File: config.mk
export PLATFORM = ihp-sg13g2
export DESIGN_NAME = alarm_sequencer_flat
export DESIGN_NICKNAME = d
export VERILOG_FILES = /design/src/rtl/alarm_pkg.sv /design/src/rtl/alarm_sequencer_if.sv /design/src/rtl/alarm_sequencer_sec_countdown.sv /design/src/rtl/alarm_sequencer.sv /design/src/flat_wrapper.sv
export SDC_FILE = /design/constraint.sdc
export NUM_CORES = 1
export LEC_CHECK = 0
export BUFFER_PORTS_ARGS = -buffer_cell sg13g2_buf_2
export CORE_AREA = 24 24 87 90
export CTS_BUF_LIST = sg13g2_buf_16
export CTS_CLUSTER_DIAMETER = 30
export DETAILED_ROUTE_END_ITERATION = 16
export DIE_AREA = 0 0 111 114
export PLACE_DENSITY = 0.75
export SETUP_SLACK_MARGIN = 0.15
export SYNTH_ARGS = -nofsm -noshare
export SYNTH_HDL_FRONTEND = slang
export SYNTH_HIERARCHICAL = 1
export SYNTH_SLANG_ARGS = --single-unit
export TNS_END_PERCENT = 5
File: constraint.sdc
create_clock -name clk -period 2.25 [get_ports clk]
set_input_delay 0.3375 -clock clk [delete_from_list [all_inputs] [get_ports clk]]
set_output_delay 0.3375 -clock clk [all_outputs]
set_load 0.005 [all_outputs]
File: src/rtl/alarm_pkg.sv
// Shared types, default timing constants and width helpers for the alarm sequencer.
package alarm_pkg;

  typedef enum logic [1:0] {
    IDLE   = 2'b00,
    RING   = 2'b01,
    SNOOZE = 2'b10
  } alarm_state_t;

  localparam int DEF_SNOOZE_SEC       = 540;
  localparam int DEF_RING_TIMEOUT_SEC = 300;
  localparam int DEF_MAX_SNOOZES      = 3;

  // Countdown must hold the longer of the two periods.
  function automatic int sec_width(input int snooze_sec, input int ring_sec);
    int longest;
    longest = (snooze_sec > ring_sec) ? snooze_sec : ring_sec;
    return $clog2(longest + 1);
  endfunction

  // Keep at least one bit so MAX_SNOOZES=0 still yields a legal vector.
  function automatic int snz_width(input int max_snoozes);
    return (max_snoozes > 0) ? $clog2(max_snoozes + 1) : 1;
  endfunction

endpackage

File: src/rtl/alarm_sequencer_if.sv
// Event inputs and generator/status outputs of the alarm sequencer.
interface alarm_sequencer_if #(
  parameter int SEC_W = alarm_pkg::sec_width(alarm_pkg::DEF_SNOOZE_SEC, alarm_pkg::DEF_RING_TIMEOUT_SEC),
  parameter int SNZ_W = alarm_pkg::snz_width(alarm_pkg::DEF_MAX_SNOOZES)
);
  logic             sec_tick;
  logic             alarm_en;
  logic             alarm_match;
  logic             snooze_btn;
  logic             dismiss_btn;
  logic             gen_start;
  logic             gen_stop;
  logic             ringing;
  logic             snooze_active;
  logic [SNZ_W-1:0] snooze_count;
  logic [SEC_W-1:0] sec_left;
  logic             missed;

  modport master (
    output sec_tick, alarm_en, alarm_match, snooze_btn, dismiss_btn,
    input  gen_start, gen_stop, ringing, snooze_active, snooze_count, sec_left, missed
  );

  modport slave (
    input  sec_tick, alarm_en, alarm_match, snooze_btn, dismiss_btn,
    output gen_start, gen_stop, ringing, snooze_active, snooze_count, sec_left, missed
  );
endinterface

File: src/rtl/alarm_sequencer_sec_countdown.sv
// Loadable seconds down-counter; saturates at zero, clear beats load beats tick.
module sec_countdown #(
  parameter int W = 10
) (
  input  logic         clk,
  input  logic         rst_n,
  input  logic         load,
  input  logic [W-1:0] load_val,
  input  logic         tick,
  input  logic         clr,
  output logic [W-1:0] count,
  output logic         expire
);

  logic [W-1:0] count_r;

  // Count register: clear, reload, or decrement on a tick while non-zero.
  always_ff @(posedge clk or negedge rst_n) begin
    if (!rst_n) begin
      count_r <= '0;
    end else if (clr) begin
      count_r <= '0;
    end else if (load) begin
      count_r <= load_val;
    end else if (tick && (count_r != '0)) begin
      count_r <= count_r - W'(1);
    end else begin
      count_r <= count_r;
    end
  end

  assign count  = count_r;
  assign expire = tick & (count_r == W'(1));

endmodule

File: src/rtl/alarm_sequencer.sv
// Alarm ring/snooze/dismiss controller driving the tone pattern generator's start/stop.
module alarm_sequencer
  import alarm_pkg::*;
#(
  parameter int SNOOZE_SEC       = DEF_SNOOZE_SEC,
  parameter int RING_TIMEOUT_SEC = DEF_RING_TIMEOUT_SEC,
  parameter int MAX_SNOOZES      = DEF_MAX_SNOOZES,
  parameter int SEC_W            = sec_width(SNOOZE_SEC, RING_TIMEOUT_SEC),
  parameter int SNZ_W            = snz_width(MAX_SNOOZES)
) (
  input logic               clk,
  input logic               rst_n,
  alarm_sequencer_if.slave  bus
);

  alarm_state_t     state_r, next_state_s;
  logic [SNZ_W-1:0] snz_cnt_r, next_snz_cnt_s;
  logic             missed_r, next_missed_s;
  logic             gen_start_r, gen_stop_r, ringing_r, snooze_active_r;
  logic             load_s, clr_s, expire_s;
  logic [SEC_W-1:0] load_val_s, count_s;

  sec_countdown #(.W(SEC_W)) u_countdown (
    .clk      (clk),
    .rst_n    (rst_n),
    .load     (load_s),
    .load_val (load_val_s),
    .tick     (bus.sec_tick),
    .clr      (clr_s),
    .count    (count_s),
    .expire   (expire_s)
  );

  // Next-state and counter control, events resolved in priority order.
  always_comb begin
    next_state_s   = state_r;
    next_snz_cnt_s = snz_cnt_r;
    next_missed_s  = missed_r;
    load_s         = 1'b0;
    load_val_s     = '0;
    clr_s          = 1'b0;
    case (state_r)
      IDLE: begin
        if (!bus.alarm_en) begin
          next_state_s = IDLE;
        end else if (bus.dismiss_btn) begin
          next_missed_s = 1'b0;
        end else if (bus.alarm_match) begin
          next_state_s   = RING;
          load_s         = 1'b1;
          load_val_s     = SEC_W'(RING_TIMEOUT_SEC);
          next_snz_cnt_s = '0;
          next_missed_s  = 1'b0;
        end else begin
          next_state_s = IDLE;
        end
      end
      RING: begin
        if (!bus.alarm_en || bus.dismiss_btn) begin
          next_state_s = IDLE;
        end else if (bus.snooze_btn && (snz_cnt_r < SNZ_W'(MAX_SNOOZES))) begin
          next_state_s   = SNOOZE;
          load_s         = 1'b1;
          load_val_s     = SEC_W'(SNOOZE_SEC);
          next_snz_cnt_s = snz_cnt_r + SNZ_W'(1);
        end else if (expire_s) begin
          next_state_s  = IDLE;
          next_missed_s = 1'b1;
        end else begin
          next_state_s = RING;
        end
      end
      SNOOZE: begin
        if (!bus.alarm_en || bus.dismiss_btn) begin
          next_state_s = IDLE;
        end else if (expire_s) begin
          next_state_s = RING;
          load_s       = 1'b1;
          load_val_s   = SEC_W'(RING_TIMEOUT_SEC);
        end else begin
          next_state_s = SNOOZE;
        end
      end
      default: begin
        next_state_s = IDLE;
      end
    endcase
    // Every path into IDLE parks the countdown and forgets the snooze history.
    if (next_state_s == IDLE) begin
      clr_s          = 1'b1;
      next_snz_cnt_s = '0;
    end else begin
      clr_s = 1'b0;
    end
  end

  // State and registered outputs; gen_start marks only the first RING cycle.
  always_ff @(posedge clk or negedge rst_n) begin
    if (!rst_n) begin
      state_r         <= IDLE;
      snz_cnt_r       <= '0;
      missed_r        <= 1'b0;
      gen_start_r     <= 1'b0;
      gen_stop_r      <= 1'b1;
      ringing_r       <= 1'b0;
      snooze_active_r <= 1'b0;
    end else begin
      state_r         <= next_state_s;
      snz_cnt_r       <= next_snz_cnt_s;
      missed_r        <= next_missed_s;
      gen_start_r     <= (next_state_s == RING) && (state_r != RING);
      gen_stop_r      <= (next_state_s != RING);
      ringing_r       <= (next_state_s == RING);
      snooze_active_r <= (next_state_s == SNOOZE);
    end
  end

  assign bus.gen_start     = gen_start_r;
  assign bus.gen_stop      = gen_stop_r;
  assign bus.ringing       = ringing_r;
  assign bus.snooze_active = snooze_active_r;
  assign bus.snooze_count  = snz_cnt_r;
  assign bus.sec_left      = count_s;
  assign bus.missed        = missed_r;

endmodule

File: src/flat_wrapper.sv
// flat-port wrapper written by rule: the top's interface ports become plain ports
module alarm_sequencer_flat import alarm_pkg::*;
#(
  parameter int SNOOZE_SEC       = DEF_SNOOZE_SEC,
  parameter int RING_TIMEOUT_SEC = DEF_RING_TIMEOUT_SEC,
  parameter int MAX_SNOOZES      = DEF_MAX_SNOOZES,
  parameter int SEC_W            = sec_width(SNOOZE_SEC, RING_TIMEOUT_SEC),
  parameter int SNZ_W            = snz_width(MAX_SNOOZES)
)
  (clk, rst_n, bus_sec_tick, bus_alarm_en, bus_alarm_match, bus_snooze_btn, bus_dismiss_btn, bus_gen_start, bus_gen_stop, bus_ringing, bus_snooze_active, bus_snooze_count, bus_sec_left, bus_missed);
  alarm_sequencer_if #(.SEC_W(SEC_W), .SNZ_W(SNZ_W)) bus_i ();
  input logic clk;
  input logic rst_n;
  input wire logic [$bits(bus_i.sec_tick)-1:0] bus_sec_tick;
  input wire logic [$bits(bus_i.alarm_en)-1:0] bus_alarm_en;
  input wire logic [$bits(bus_i.alarm_match)-1:0] bus_alarm_match;
  input wire logic [$bits(bus_i.snooze_btn)-1:0] bus_snooze_btn;
  input wire logic [$bits(bus_i.dismiss_btn)-1:0] bus_dismiss_btn;
  output wire logic [$bits(bus_i.gen_start)-1:0] bus_gen_start;
  output wire logic [$bits(bus_i.gen_stop)-1:0] bus_gen_stop;
  output wire logic [$bits(bus_i.ringing)-1:0] bus_ringing;
  output wire logic [$bits(bus_i.snooze_active)-1:0] bus_snooze_active;
  output wire logic [$bits(bus_i.snooze_count)-1:0] bus_snooze_count;
  output wire logic [$bits(bus_i.sec_left)-1:0] bus_sec_left;
  output wire logic [$bits(bus_i.missed)-1:0] bus_missed;
  assign bus_i.sec_tick = bus_sec_tick;
  assign bus_i.alarm_en = bus_alarm_en;
  assign bus_i.alarm_match = bus_alarm_match;
  assign bus_i.snooze_btn = bus_snooze_btn;
  assign bus_i.dismiss_btn = bus_dismiss_btn;
  assign bus_gen_start = bus_i.gen_start;
  assign bus_gen_stop = bus_i.gen_stop;
  assign bus_ringing = bus_i.ringing;
  assign bus_snooze_active = bus_i.snooze_active;
  assign bus_snooze_count = bus_i.snooze_count;
  assign bus_sec_left = bus_i.sec_left;
  assign bus_missed = bus_i.missed;
  alarm_sequencer #(.SNOOZE_SEC(SNOOZE_SEC), .RING_TIMEOUT_SEC(RING_TIMEOUT_SEC), .MAX_SNOOZES(MAX_SNOOZES), .SEC_W(SEC_W), .SNZ_W(SNZ_W)) u_core (.clk(clk), .rst_n(rst_n), .bus(bus_i));
endmodule
==> results, run 1 <==
- The number of design rule violations left after detail routing is 0.
- The kind of path behind the tightest hold check is flop to flop.
- The pin count of the biggest net entering global routing is 9.
- Setup repair after global routing left no endpoint under its margin.
- The clock reaches the later pin of the worst-skew pair after 0.13 ns.
- Max-cap violations in this run came to 0.
- Global routing finished with a remaining overflow of 0.
- The worst path buffer plus inverter count is 4.
- Dividing the synthesized area by the synthesized cell count gives 14.6 µm².
- The final RePlAce weighted congestion is 0.520.
- The count of pins over their slew limit is 0.
- In this run the power density over the cells is 397 mW/mm².
- The number of port buffers is 23.
- No sink is reached through more buffers than the 2 on the longest clock path.
- The die covers 0.0127 mm².
- The kind of launch point of the worst setup path is an input port.
- After the last flow step, the layout net total stands at 178.
- The first detailed-routing pass took 4 iterations.
- The first global-routing pass estimated 6160 µm of wire.
- The number of instances resized during post-cts repair is 0.
- The floorplan step set the die height to 114 µm.
- The number of global-route vias before repair is 965.
- At the pin with the least slew margin, the transition time is 0.343 ns.
- In this run the post-CTS setup repair buffer count came out at 0.
- The total of endpoints with negative setup slack in the final report is 0.
- Along the worst path, the maximum fanout reaches 8.
- Summing all non-filler instances in the final layout gives an area of 0.00243 mm².
- In this run the cell area of the synthesized design comes to 0.00198 mm².
- Synthesis inferred 17 register bits.
- CTS placed an instance of sg13g2_buf_16 at the clock tree root.
- The row count is 16.
- Timing would allow up to 532 MHz.
- For the worst setup path, the data required time is 2.26 ns.
- The run finished with clean final reports.
- During synthesis, Yosys emitted a total of 5 warnings.
- The netlist uses 30 different library cells.
- The sequential cells in the finished layout cover a total of 833 µm².
- The library cell used most frequently in the layout, excluding fill and tap cells, is sg13g2_buf_2.
- The routed layout has 1035 vias.
- Across the placement rows, the number of tap cells is 0.
- The count of hold buffers inserted by post-cts repair is 0.
- In this run, CTS created clock tree buffers numbering 5.
- The standby leakage power is 99.5 nW.
- The library cells used most frequently in the layout, excluding fill and tap cells, are sg13g2_buf_2, sg13g2_inv_1, sg13g2_dfrbpq_1.
- Of the cells placed in the final design, the portion with a size suffix greater than 1 is 21.5%.
- Using the TritonRoute via totals, the vias-per-cell ratio works out to 6.02.
- Global routing used 4.54% of the available tracks across all layers.
- The post-detailed-placement cell area is 0.00219 mm².
- The number of antenna diodes in the final layout is 0.
- The top cell family by delay on the critical path is simple AND/OR/NAND/NOR gates.
- The number of fill cells is 213.
- Across the routed clock network, the largest skew measured is 0.000424 ns.
- The initial cell density of the core is 52.0%.
- The estimated wirelength of the detail-placed design is 3150 µm.
- The number of levels in the clock H-tree is 2.
- Relative to the synthesized area, the layout overhead comes to 23.1%.
- Summing all multi-input logic gate instances after layout gives 971 µm².
- The data arrival time of the critical path is 1.89 ns.
- The die boundary width is 111 µm.
- Pin placement for this block handled 24 I/O pins.
- The detailed router finished its first iteration with 88 violations.
- The TritonCTS clock tree is done.
- The worst pin sits at a relative slew slack of 86.3%.
- The worst-case IR drop observed on VDD is 0.00588 V.
- After detailed routing, the average wire length per cell comes to 22.9 µm.
- The delay of the slowest critical-path stage is 0.22 ns.
- Summing the sequential cell areas from Yosys gives 42.2% of the chip area.
- After detailed routing, the total wire length is 3940 µm.
- By startpoint and endpoint, the worst setup path is classified as input port to flop.
- Counting I/O delays and the setup requirement, the final critical path takes 1.88 ns.
- After layout, the worst path uses 83.6% of the clock period.
- On the final layout, the worst hold slack is 0.284 ns.
- The final-report hold violation count is 0.
- The max-fanout violation count came to 0.
- Counting every sink on the clock net gives 17.
- Adding up every negative setup slack in the final design gives 0 ns.
- The placeable core area is 0.00380 mm².
- The initial antenna violation count is 0.
- The worst-path cell with the longest stage delay is sg13g2_and3_1.
- The signal on the critical path passes through buf_2 > nand2_1 > nor4_1 > and3_1 > mux2_2 > nand3_1 > inv_1 > or2_1 > inv_1 > nand2_1 > a21oi_2 > buf_1 > o21ai_1 > a21o_1.
- The post-detailed-route count of antenna-violating nets is 0.
- The number of instances in the synthesized netlist is 135.
- The endpoint class of the critical path is a flop.
- Clock-pin slew was measured on the worst setup and hold paths at 0.02 ns.
## kinds of logic (layout without fill, tap and decap cells)
kind of cell           Yosys count  in the layout  synth area share [%]
muxes                            2              2                  1.93
AOI/OAI and AO/OA               42             42                  22.8
DFF                             17             17                  42.2
other                            1              4                 0.367
buffers and inverters           22             56                  8.36
and+or+nand+nor                 51             51                  24.4
## report_power, final
| part | total [mW] | switching [mW] | internal (mW) |
|---|---|---|---|
| combinational | 0.0934 | 0.0551 | 0.0383 |
| clock | 0.437 | 0.110 | 0.327 |
| sequential | 0.435 | 0.00903 | 0.426 |
| total | 0.965 | 0.174 | 0.791 |
## Yosys cell counts, drive strengths merged
cell type / number / area share [%]
nand3b: 3 / 1.9
inv: 18 / 5.0
nand2b: 6 / 3.0
a22oi: 2 / 1.1
nand3: 5 / 2.3
nand2: 10 / 3.7
nor4: 3 / 2.2
mux2: 2 / 1.9
dfrbpq: 17 / 42
a221oi: 3 / 2.2
and3: 1 / 0.64
nand4: 2 / 1.1
o21ai: 12 / 5.5
and2: 6 / 2.8
nor2b: 2 / 0.92
nor2: 8 / 3.1
or2: 3 / 1.5
buf: 4 / 3.4
a21oi: 16 / 8.2
a21o: 9 / 5.8
tielo: 1 / 0.37
nor3: 2 / 1.3
## through the flow
stage	setup slack (ns)	power, mW	utilization [%]	std cells
floorplan	0.592	0.500	-	138
global placement	0.369	0.528	57.6	164
detailed placement	0.254	0.531	57.6	164
CTS	0.366	0.970	64.0	172
global route	0.221	0.998	64.0	172
finish	0.370	0.965	64.0	172
## layout make-up
class | instances | area share (%)
multi-input cells | 95 | 39.9
clock buffers | 5 | 9.32
tie cells | 4 | 1.19
inverters | 18 | 4.03
repair buffers | 30 | 10.7
flip-flops and latches | 17 | 34.2
clock inverters | 3 | 0.671
## worst min-delay path: cells and delay by family (launching register included)
kind / cells / cell delay (ns)
DFF: 1 / 0.17
AOI/OAI and AO/OA: 1 / 0.05
buffers and inverters: 1 / 0.03
## state kept, by name, summed over array words and instances (netlist names)
name and flops:
u_core/bus.gen_start 1, u_core/bus.gen_stop 1, u_core/bus.missed 1, u_core/bus.snooze_active 1, u_core/bus.snooze_count 2, u_core/state_r 1, u_core/u_countdown/count 10
## worst paths after layout
| path | end | slack, ns | cells after the start | startpoint |
|---|---|---|---|---|
| setup / recovery | u_core/u_countdown/count[7]$_DFFE_PN0P_ | 0.37 | 14 | bus_sec_tick |
| hold / removal | u_core/bus.missed$_DFFE_PN0P_ | 0.28 | 2 | u_core/bus.missed$_DFFE_PN0P_ |
| setup reg to reg | u_core/u_countdown/count[7]$_DFFE_PN0P_ | 0.40 | 12 | u_core/u_countdown/count[6]$_DFFE_PN0P_ |
| hold reg to reg | u_core/bus.missed$_DFFE_PN0P_ | 0.28 | 2 | u_core/bus.missed$_DFFE_PN0P_ |
| max in group asynchronous | u_core/u_countdown/count[3]$_DFFE_PN0P_ | 1.58 | 2 | rst_n |
| min in group asynchronous | u_core/u_countdown/count[5]$_DFFE_PN0P_ | 0.38 | 1 | rst_n |
## per-layer routing
| metal | wire, µm | vias to the layer above | GRT usage, % |
|---|---|---|---|
| Metal5 | 0 | - | 0 |
| Metal4 | 147 | 0 | 0 |
| Metal3 | 1700 | 32 | 6.45 |
| Metal2 | 2090 | 458 | 12.6 |
| Metal1 | - | 545 | - |
(Power assumes the default switching activity.)
==> run 2: changes to the inputs <==
--- a/config.mk
+++ b/config.mk
@@ -5,13 +5,14 @@
 export SDC_FILE = /design/constraint.sdc
 export NUM_CORES = 1
 export LEC_CHECK = 0
+export ABC_AREA = 1
 export BUFFER_PORTS_ARGS = -buffer_cell sg13g2_buf_2
 export CORE_AREA = 24 24 87 90
 export CTS_BUF_LIST = sg13g2_buf_16
 export CTS_CLUSTER_DIAMETER = 30
 export DETAILED_ROUTE_END_ITERATION = 16
 export DIE_AREA = 0 0 111 114
-export PLACE_DENSITY = 0.75
+export PLACE_DENSITY = 0.76
 export SETUP_SLACK_MARGIN = 0.15
 export SYNTH_ARGS = -nofsm -noshare
 export SYNTH_HDL_FRONTEND = slang
==> constraint.sdc (replaced) <==
create_clock -name clk -period 1.9 [get_ports clk]
set_input_delay 0.285 -clock clk [delete_from_list [all_inputs] [get_ports clk]]
set_output_delay 0.285 -clock clk [all_outputs]
set_load 0.005 [all_outputs]
==> run 2 against run 1 <==
  * Clock skew is essentially flat
  * Total power grew 31%
  * Core utilization is 3.1 points higher
  * Critical path depth is 1 higher
  * Register-to-register slack lost 0.19 ns
  * Flip-flop and latch count did not move
  * Synthesized cell count is 15% higher
  * Highest routed layer unchanged
==> results, run 2 <==
- The run finished with clean final reports.
- The final-report hold violation count is 0.
- The remaining global-route overflow is 0.
- Data on the critical path is required at its endpoint by 1.91 ns.
- The max-capacitance violation count is 0.
- Across all layers, the routed design uses 1150 vias.
- Setup violations remaining at the end of the flow were counted as 0.
- The number of sinks handled by clock tree synthesis is 17.
- Of the available clock period, the critical path in the final layout requires 89.0%.
- The register with the most flip-flops in the layout has 10 of them.
- Compared with the post-synthesis result, the final layout area differs by 27.4%.
- The number of antenna diodes in the final layout is 0.
- Synthesis produced 155 cells.
- The iteration-0 DRC count of the detailed router is 77.
- The layout net count is 204.
- The clock latency reported for the late side of the worst-skew pair is 0.13 ns.
- The number of placed I/O pins is 24.
- The synthesized design devotes to its leading area cell type 41.6% of total area.
- Ranked by total cell area, the synthesized netlist is headed by sg13g2_dfrbpq_1, sg13g2_nand2_1, sg13g2_nand3_1.
- Setup total negative slack on the finished layout was measured at 0 ns.
- Counting I/O delays and the setup requirement, the final critical path takes 1.69 ns.
- The final-layout worst hold slack is 0.286 ns.
- The row count is 16.
- For this block, the routed nets add up to 4050 µm of wire.
- By startpoint and endpoint, the worst setup path is classified as flop to flop.
- The count of nets left with antenna violations once routing finished came out at 0.
- The final RePlAce weighted congestion is 0.498.
- The TritonCTS clock tree is done.
- The transition time at the pin with the least slew margin is 0.226 ns.
- For this configuration, the core starts out at a cell density of 52.6%.
- During synthesis, Yosys emitted a total of 5 warnings.
- The routed wirelength normalized by instance count is 20.4 µm.
- The most common cell after layout, fill and taps aside is sg13g2_nand2_1.
- The estimated wirelength of the detail-placed design is 3090 µm.
- The number of fill cells is 193.
- The worst setup path is launched from a flop.
- The via density per instance is 5.81.
- The number of well-tap cells placed is 0.
- The core region is 0.00380 mm².
- The max-fanout violation count came to 0.
- The footprint of the flip-flops and latches is 836 µm².
- In the post-synthesis netlist, the cell with the most instances is sg13g2_nand2_1.
- The worst pin sits at a relative slew slack of 91.0%.
- The count of hold buffers inserted by post-cts repair is 0.
- Power spread over the standard cell area amounts to 497 mW/mm².
- Between clock sinks in the finished design, the worst skew comes to 0.000706 ns.
- For this run, design rule violations remaining after detail routing come to 0.
- The number of global-route vias before repair is 1112.
- The post-route netlist has 27.8% of its cells at a drive strength greater than 1.
- The maximum fanout count along the critical path is 5.
- The post-synthesis instance area is 0.00200 mm².
- The first global-routing pass estimated 6540 µm of wire.
- The sequential element share of the synthesized area is 41.6%.
- The first detailed-routing pass ran for 4 iterations.
- The worst setup path is captured at a flop.
- The worst hold path belongs to the class flop to flop.
- The clock tree synthesis step divided the H-tree into 2 levels.
- Leaving out fill and tap cells, the most frequent cells in the layout are sg13g2_nand2_1, sg13g2_buf_2, sg13g2_inv_1.
- The peak ir drop on the vdd network is 0.00774 V.
- For this run, the leading register cell type out of synthesis is sg13g2_dfrbpq_1.
- The number of flip-flops and latches in the synthesized netlist is 17.
- The distinct cell type count after synthesis is 25.
- The completed layout was analyzed and its total power is 1.27 mW.
- The die extent in y is 114 µm.
- The count of pins over their slew limit is 0.
- In this run the tool buffered the top-level ports with 23 buffer cells.
- The clock-pin transition on the worst setup and hold timing paths is 0.02 ns.
- sg13g2_dfrbpq_1 takes more of the synthesized area than any other cell.
- The average cell area after synthesis is 12.9 µm².
- Entering global routing, the biggest net connects 9 pins.
- The die covers 0.0127 mm².
- The largest buffer count on any clock path is 2.
- Setup repair after global routing left no endpoint under its margin.
- The maximum clock frequency is 591 MHz.
- Measured along the x axis, the die boundary spans 111 µm.
- The data arrival time of the critical path is 1.71 ns.
- The commonest cells after synthesis are sg13g2_nand2_1, sg13g2_inv_1, sg13g2_dfrbpq_1.
- The buffer cell driving the clock tree root is sg13g2_buf_16.
- The initial antenna violation count is 0.
- In this run the static leakage power is 94.9 nW.
- The multi-input logic area is 0.00103 mm².
- In the global route stage, overall resource usage came out at 4.67%.
- Clock tree synthesis inserted a total of 5 buffers.
## run 2: cell types whose count changed in the layout (fill, tap and decap cells not counted), sizes merged, moves of 6 or more
cell,previous run,this run
nand3,5,16
a21oi,16,9
nand2,10,44
nor2,8,20
and2,6,0
o21ai,12,6
## run 2: repair_timing
| item | CTS | global route |
|---|---|---|
| resized for setup | 2 | 6 |
| setup buffers | 0 | 5 |
| pin swaps | 0 | 5 |
| endpoints found under the setup margin | 10 | 10 |
## run 2: per-layer routing
layer	track usage (%)	up-vias	routed length [µm]
Metal3	7.36	42	1790
Metal4	0	0	190
Metal1	-	587	-
Metal5	0	-	0
Metal2	11.9	521	2070
## run 2: final timing paths
path                                                               from                                      end  slack (ns)  cells after the start
worst max-delay path            u_core/u_countdown/count[3]$_DFFE_PN0P_  u_core/u_countdown/count[4]$_DFFE_PN0P_        0.21                     15
worst min-delay path                      u_core/bus.missed$_DFFE_PN0P_            u_core/bus.missed$_DFFE_PN0P_        0.29                      2
worst max register to register  u_core/u_countdown/count[3]$_DFFE_PN0P_  u_core/u_countdown/count[4]$_DFFE_PN0P_        0.21                     15
worst min register to register            u_core/bus.missed$_DFFE_PN0P_            u_core/bus.missed$_DFFE_PN0P_        0.29                      2
max in group asynchronous                                         rst_n              u_core/state_r[0]$_DFF_PN0_        1.28                      2
min in group asynchronous                                         rst_n  u_core/u_countdown/count[0]$_DFFE_PN0P_        0.33                      1
## run 2: critical path, stage by stage (launching register included)
cell and delay, ns:
sg13g2_dfrbpq_2 0.20, sg13g2_nor2_2 0.10, sg13g2_nand3_1 0.15, sg13g2_nor3_2 0.15, sg13g2_nor2b_2 0.15, sg13g2_nand2_1 0.07, sg13g2_nand2_2 0.06, sg13g2_nor2_1 0.06
sg13g2_nand2_2 0.06, sg13g2_inv_2 0.06, sg13g2_nor2_2 0.11, sg13g2_buf_1 0.11, sg13g2_buf_1 0.07, sg13g2_a21o_1 0.07, sg13g2_nand3_1 0.10, sg13g2_nand2_1 0.05
## run 2: cell families after synthesis
family,share of synthesized area [%]
simple gates,39.7
xor+xnor,0.725
compound gates,9.88
flops,41.6
buf+inv,7.71
other cells,0.363
## run 2: final cells by class
cell class / count / area share, %
Inverter: 21 / 4.98
Clock inverter: 3 / 0.641
Tie cell: 4 / 1.14
Multi-Input combinational cell: 114 / 40.2
Sequential cell: 17 / 32.8
Timing Repair Buffer: 34 / 11.3
Clock buffer: 5 / 8.90
## run 2: power by group
group	internal, mW	switching [mW]	total [mW]
clock network	0.387	0.127	0.514
registers	0.532	0.0238	0.556
logic	0.0812	0.117	0.198
## run 2: per-stage QoR
| step | util [%] | cell area [µm²] | instances | setup WS, ns |
|---|---|---|---|---|
| floorplan | - | 2020 | 158 | 0.416 |
| global placement | 59.0 | 2240 | 185 | 0.203 |
| detailed placement | 59.0 | 2240 | 185 | 0.0733 |
| CTS | 65.6 | 2490 | 193 | 0.181 |
| global route | 67.0 | 2550 | 198 | 0.101 |
| finish | 67.0 | 2550 | 198 | 0.209 |
==> run 3: changes to the inputs <==
--- a/config.mk
+++ b/config.mk
@@ -7,12 +7,13 @@
 export LEC_CHECK = 0
 export ABC_AREA = 1
 export BUFFER_PORTS_ARGS = -buffer_cell sg13g2_buf_2
-export CORE_AREA = 24 24 87 90
+export CORE_AREA = 18 18 81 84
 export CTS_BUF_LIST = sg13g2_buf_16
 export CTS_CLUSTER_DIAMETER = 30
 export DETAILED_ROUTE_END_ITERATION = 16
-export DIE_AREA = 0 0 111 114
+export DIE_AREA = 0 0 99 102
 export PLACE_DENSITY = 0.76
+export RECOVER_POWER = 50
 export SETUP_SLACK_MARGIN = 0.15
 export SYNTH_ARGS = -nofsm -noshare
 export SYNTH_HDL_FRONTEND = slang
==> run 3 against run 2 <==
  * Clock-buffer cell count unchanged
  * Register-to-register slack better by 0.07 ns
  * Non-clock buffer count increased by 3
  * Setup slack improved by 0.071 ns
  * Routed wire length fell by 5.5%
  * Sequential power hardly changed
  * Sequential share of layout area is 0.17 points lower
  * Clock power barely moved
  * First-iteration DRC count up 78%
  * Fmax up 4.4%
  * Critical path type unchanged
==> results, run 3 (synthesized netlist as in run 2, its figures left out) <==
- Of all nets on the critical path, the largest fanout is 6.
- In the layout the commonest cells are sg13g2_nand2_1, sg13g2_buf_1, sg13g2_inv_1.
- The die extent in y is 102 µm.
- The number of sinks handled by clock tree synthesis is 17.
- STA classifies the critical path startpoint as a flop.
- The critical path in this run is classified as flop to flop.
- The final RePlAce weighted congestion is 0.472.
- The area growth from synthesis to layout is 27.5%.
- After detailed routing, the Metal4 layer carries 65 µm of wire.
- Global routing used 5.52% of the available tracks.
- The number of global-route vias before repair is 1088.
- The ratio of total power to cell area is 497 mW/mm².
- The post-route netlist has 21.4% of its cells at a drive strength greater than 1.
- Once placement completed, the tool counted placed cells totaling 185.
- From left edge to right edge, the die measures 99 µm.
- The number of port buffers is 23.
- The initial antenna violation count is 0.
- The pin count of the biggest net entering global routing is 9.
- The standby leakage power is 107 nW.
- The count of placed standard cells in the final layout, fillers left out is 201.
- For this configuration, the core starts out at a cell density of 49.9%.
- The routed design could run at a clock period as short as 1.62 ns.
- The number of levels in the clock H-tree is 2.
- The library cell used most frequently in the layout, excluding fill and tap cells, is sg13g2_nand2_1.
- In the final timing run, aggregate negative setup slack is 0 ns.
- The final-report hold violation count is 0.
- The number of optimization iterations in the first detailed-route pass is 4.
- After legalization and detailed placement, the total HPWL measured 2970 µm.
- Setup repair after global routing left no endpoint under its margin.
- The number of antenna cells inserted is 0.
- For the worst-skew pair, the clock arrives at the later sink with an insertion delay of 0.13 ns.
- The max-fanout violation count came to 0.
- The end-of-flow core utilization is 63.6%.
- 24 I/O pins were placed.
- After detailed routing, the average wire length per cell comes to 19.0 µm.
- Dividing the final minimum period by the clock period gives 85.2%.
- After detailed routing, the number of remaining DRC violations is 0.
- The transition time at the pin with the least slew margin is 0.232 ns.
- The count of pins over their slew limit came to 0.
- Across the VDD grid, the largest voltage drop is 0.00397 V.
- In the routed layout, each cell is associated on average with a via count of 5.44.
- The register with the most flip-flops in the layout has 10 of them.
- After floorplanning, the core was sized to cover 0.00401 mm².
- The TritonCTS clock tree is done.
- The kind of path behind the tightest hold check is flop to flop.
- The iteration-0 DRC count of the detailed router is 137.
- Across the run, the number of max-cap violations was 0.
- The total clock buffers created by CTS is 5.
- The data arrival time of the critical path is 1.63 ns.
- The wire length on Metal3 is 1630 µm.
- The total of endpoints with negative setup slack in the final report is 0.
- The number of well-tap cells placed is 0.
- The wire length reported by the detailed router is 3830 µm.
- After clock tree synthesis, the clock-pin slew on the worst setup and hold paths is 0.02 ns.
- The first global-routing pass estimated 6140 µm of wire.
- The worst pin sits at a relative slew slack of 90.7%.
- The total overflow left after global routing is 0.
- The die area is 0.0101 mm².
- The layout net count is 207.
- The buffer cell driving the clock tree root is sg13g2_buf_16.
- In this run, post-CTS hold repair placed 0 buffers.
- The largest buffer count on any clock path is 2.
- The flow ran to the end, and the final reports show no timing, DRC or antenna violations.
- The final route contains 1094 vias.
- The detail route stage leaves a number of antenna-violating nets equal to 0.
- The endpoint class of the critical path is a flop.
- The row count is 17.
- The maximum clock frequency is 617 MHz.
- Between clock sinks in the finished design, the worst skew comes to 0.00114 ns.
- The Metal2 routed wirelength after detailed routing is 2130 µm.
- The required time reported for the critical path endpoint is 1.91 ns.
[run 3: layout make-up]
cell class / instances / area [µm²]
Sequential cell: 17 / 833
Inverter: 21 / 129
Timing Repair Buffer: 37 / 296
Tie cell: 4 / 29.0
Fill cell: 217 / 1460
Clock buffer: 5 / 227
Multi-Input combinational cell: 114 / 1020
Clock inverter: 3 / 16.3
[run 3: path summary, 6_finish.rpt]
| check | endpoint | depth (start not counted) | start | slack [ns] |
|---|---|---|---|---|
| hold / removal | u_core/bus.missed$_DFFE_PN0P_ | 2 | u_core/bus.missed$_DFFE_PN0P_ | 0.29 |
| hold reg to reg | u_core/bus.missed$_DFFE_PN0P_ | 2 | u_core/bus.missed$_DFFE_PN0P_ | 0.29 |
| max in group asynchronous | u_core/u_countdown/count[5]$_DFFE_PN0P_ | 2 | rst_n | 1.27 |
| min in group asynchronous | u_core/u_countdown/count[8]$_DFFE_PN0P_ | 1 | rst_n | 0.34 |
| setup / recovery | u_core/u_countdown/count[1]$_DFFE_PN0P_ | 13 | u_core/u_countdown/count[2]$_DFFE_PN0P_ | 0.28 |
| setup reg to reg | u_core/u_countdown/count[1]$_DFFE_PN0P_ | 13 | u_core/u_countdown/count[2]$_DFFE_PN0P_ | 0.28 |
[run 3: metal layers]
layer	global-route usage, %	vias to the layer above	share of wire [%]
Metal3	8.88	20	43
Metal4	0	0	1.7
Metal5	0	-	0
Metal2	13.6	478	56
Metal1	-	596	-
[run 3: critical path: stages (launching register included)]
cell and delay [ns]:
sg13g2_dfrbpq_1 0.20, sg13g2_nor2_2 0.10, sg13g2_nand3_1 0.14, sg13g2_nor3_2 0.13
sg13g2_nor2b_2 0.14, sg13g2_nand2_1 0.07, sg13g2_nand2_2 0.06, sg13g2_or2_1 0.15
sg13g2_inv_1 0.12, sg13g2_buf_1 0.15, sg13g2_o21ai_1 0.10, sg13g2_a21oi_1 0.05
sg13g2_nand2_1 0.05, sg13g2_o21ai_1 0.04
[run 3: through the flow]
stage	hold slack, ns	area, µm²	power, mW	worst slack (ns)
after floorplan	0.276	2020	0.682	0.416
final	0.295	2550	1.27	0.280
after detailed placement	0.289	2240	0.745	0.109
after global placement	0.286	2240	0.742	0.219
after CTS	0.296	2490	1.27	0.177
after global routing	0.316	2550	1.33	0.146
[run 3: where the power goes]
part / total, mW / internal, mW / switching [mW]
clock network: 0.517 / 0.387 / 0.129
registers: 0.555 / 0.531 / 0.0235
logic: 0.198 / 0.0820 / 0.116
total: 1.27 / 1.00 / 0.268
[run 3: repair_timing]
action,4_1_cts,5_1_grt
gates resized for setup,1,5
endpoints found under the hold margin,0,0
endpoints found under the setup margin,10,10
gates cloned,0,0
pin swaps,0,4
setup buffers,0,8
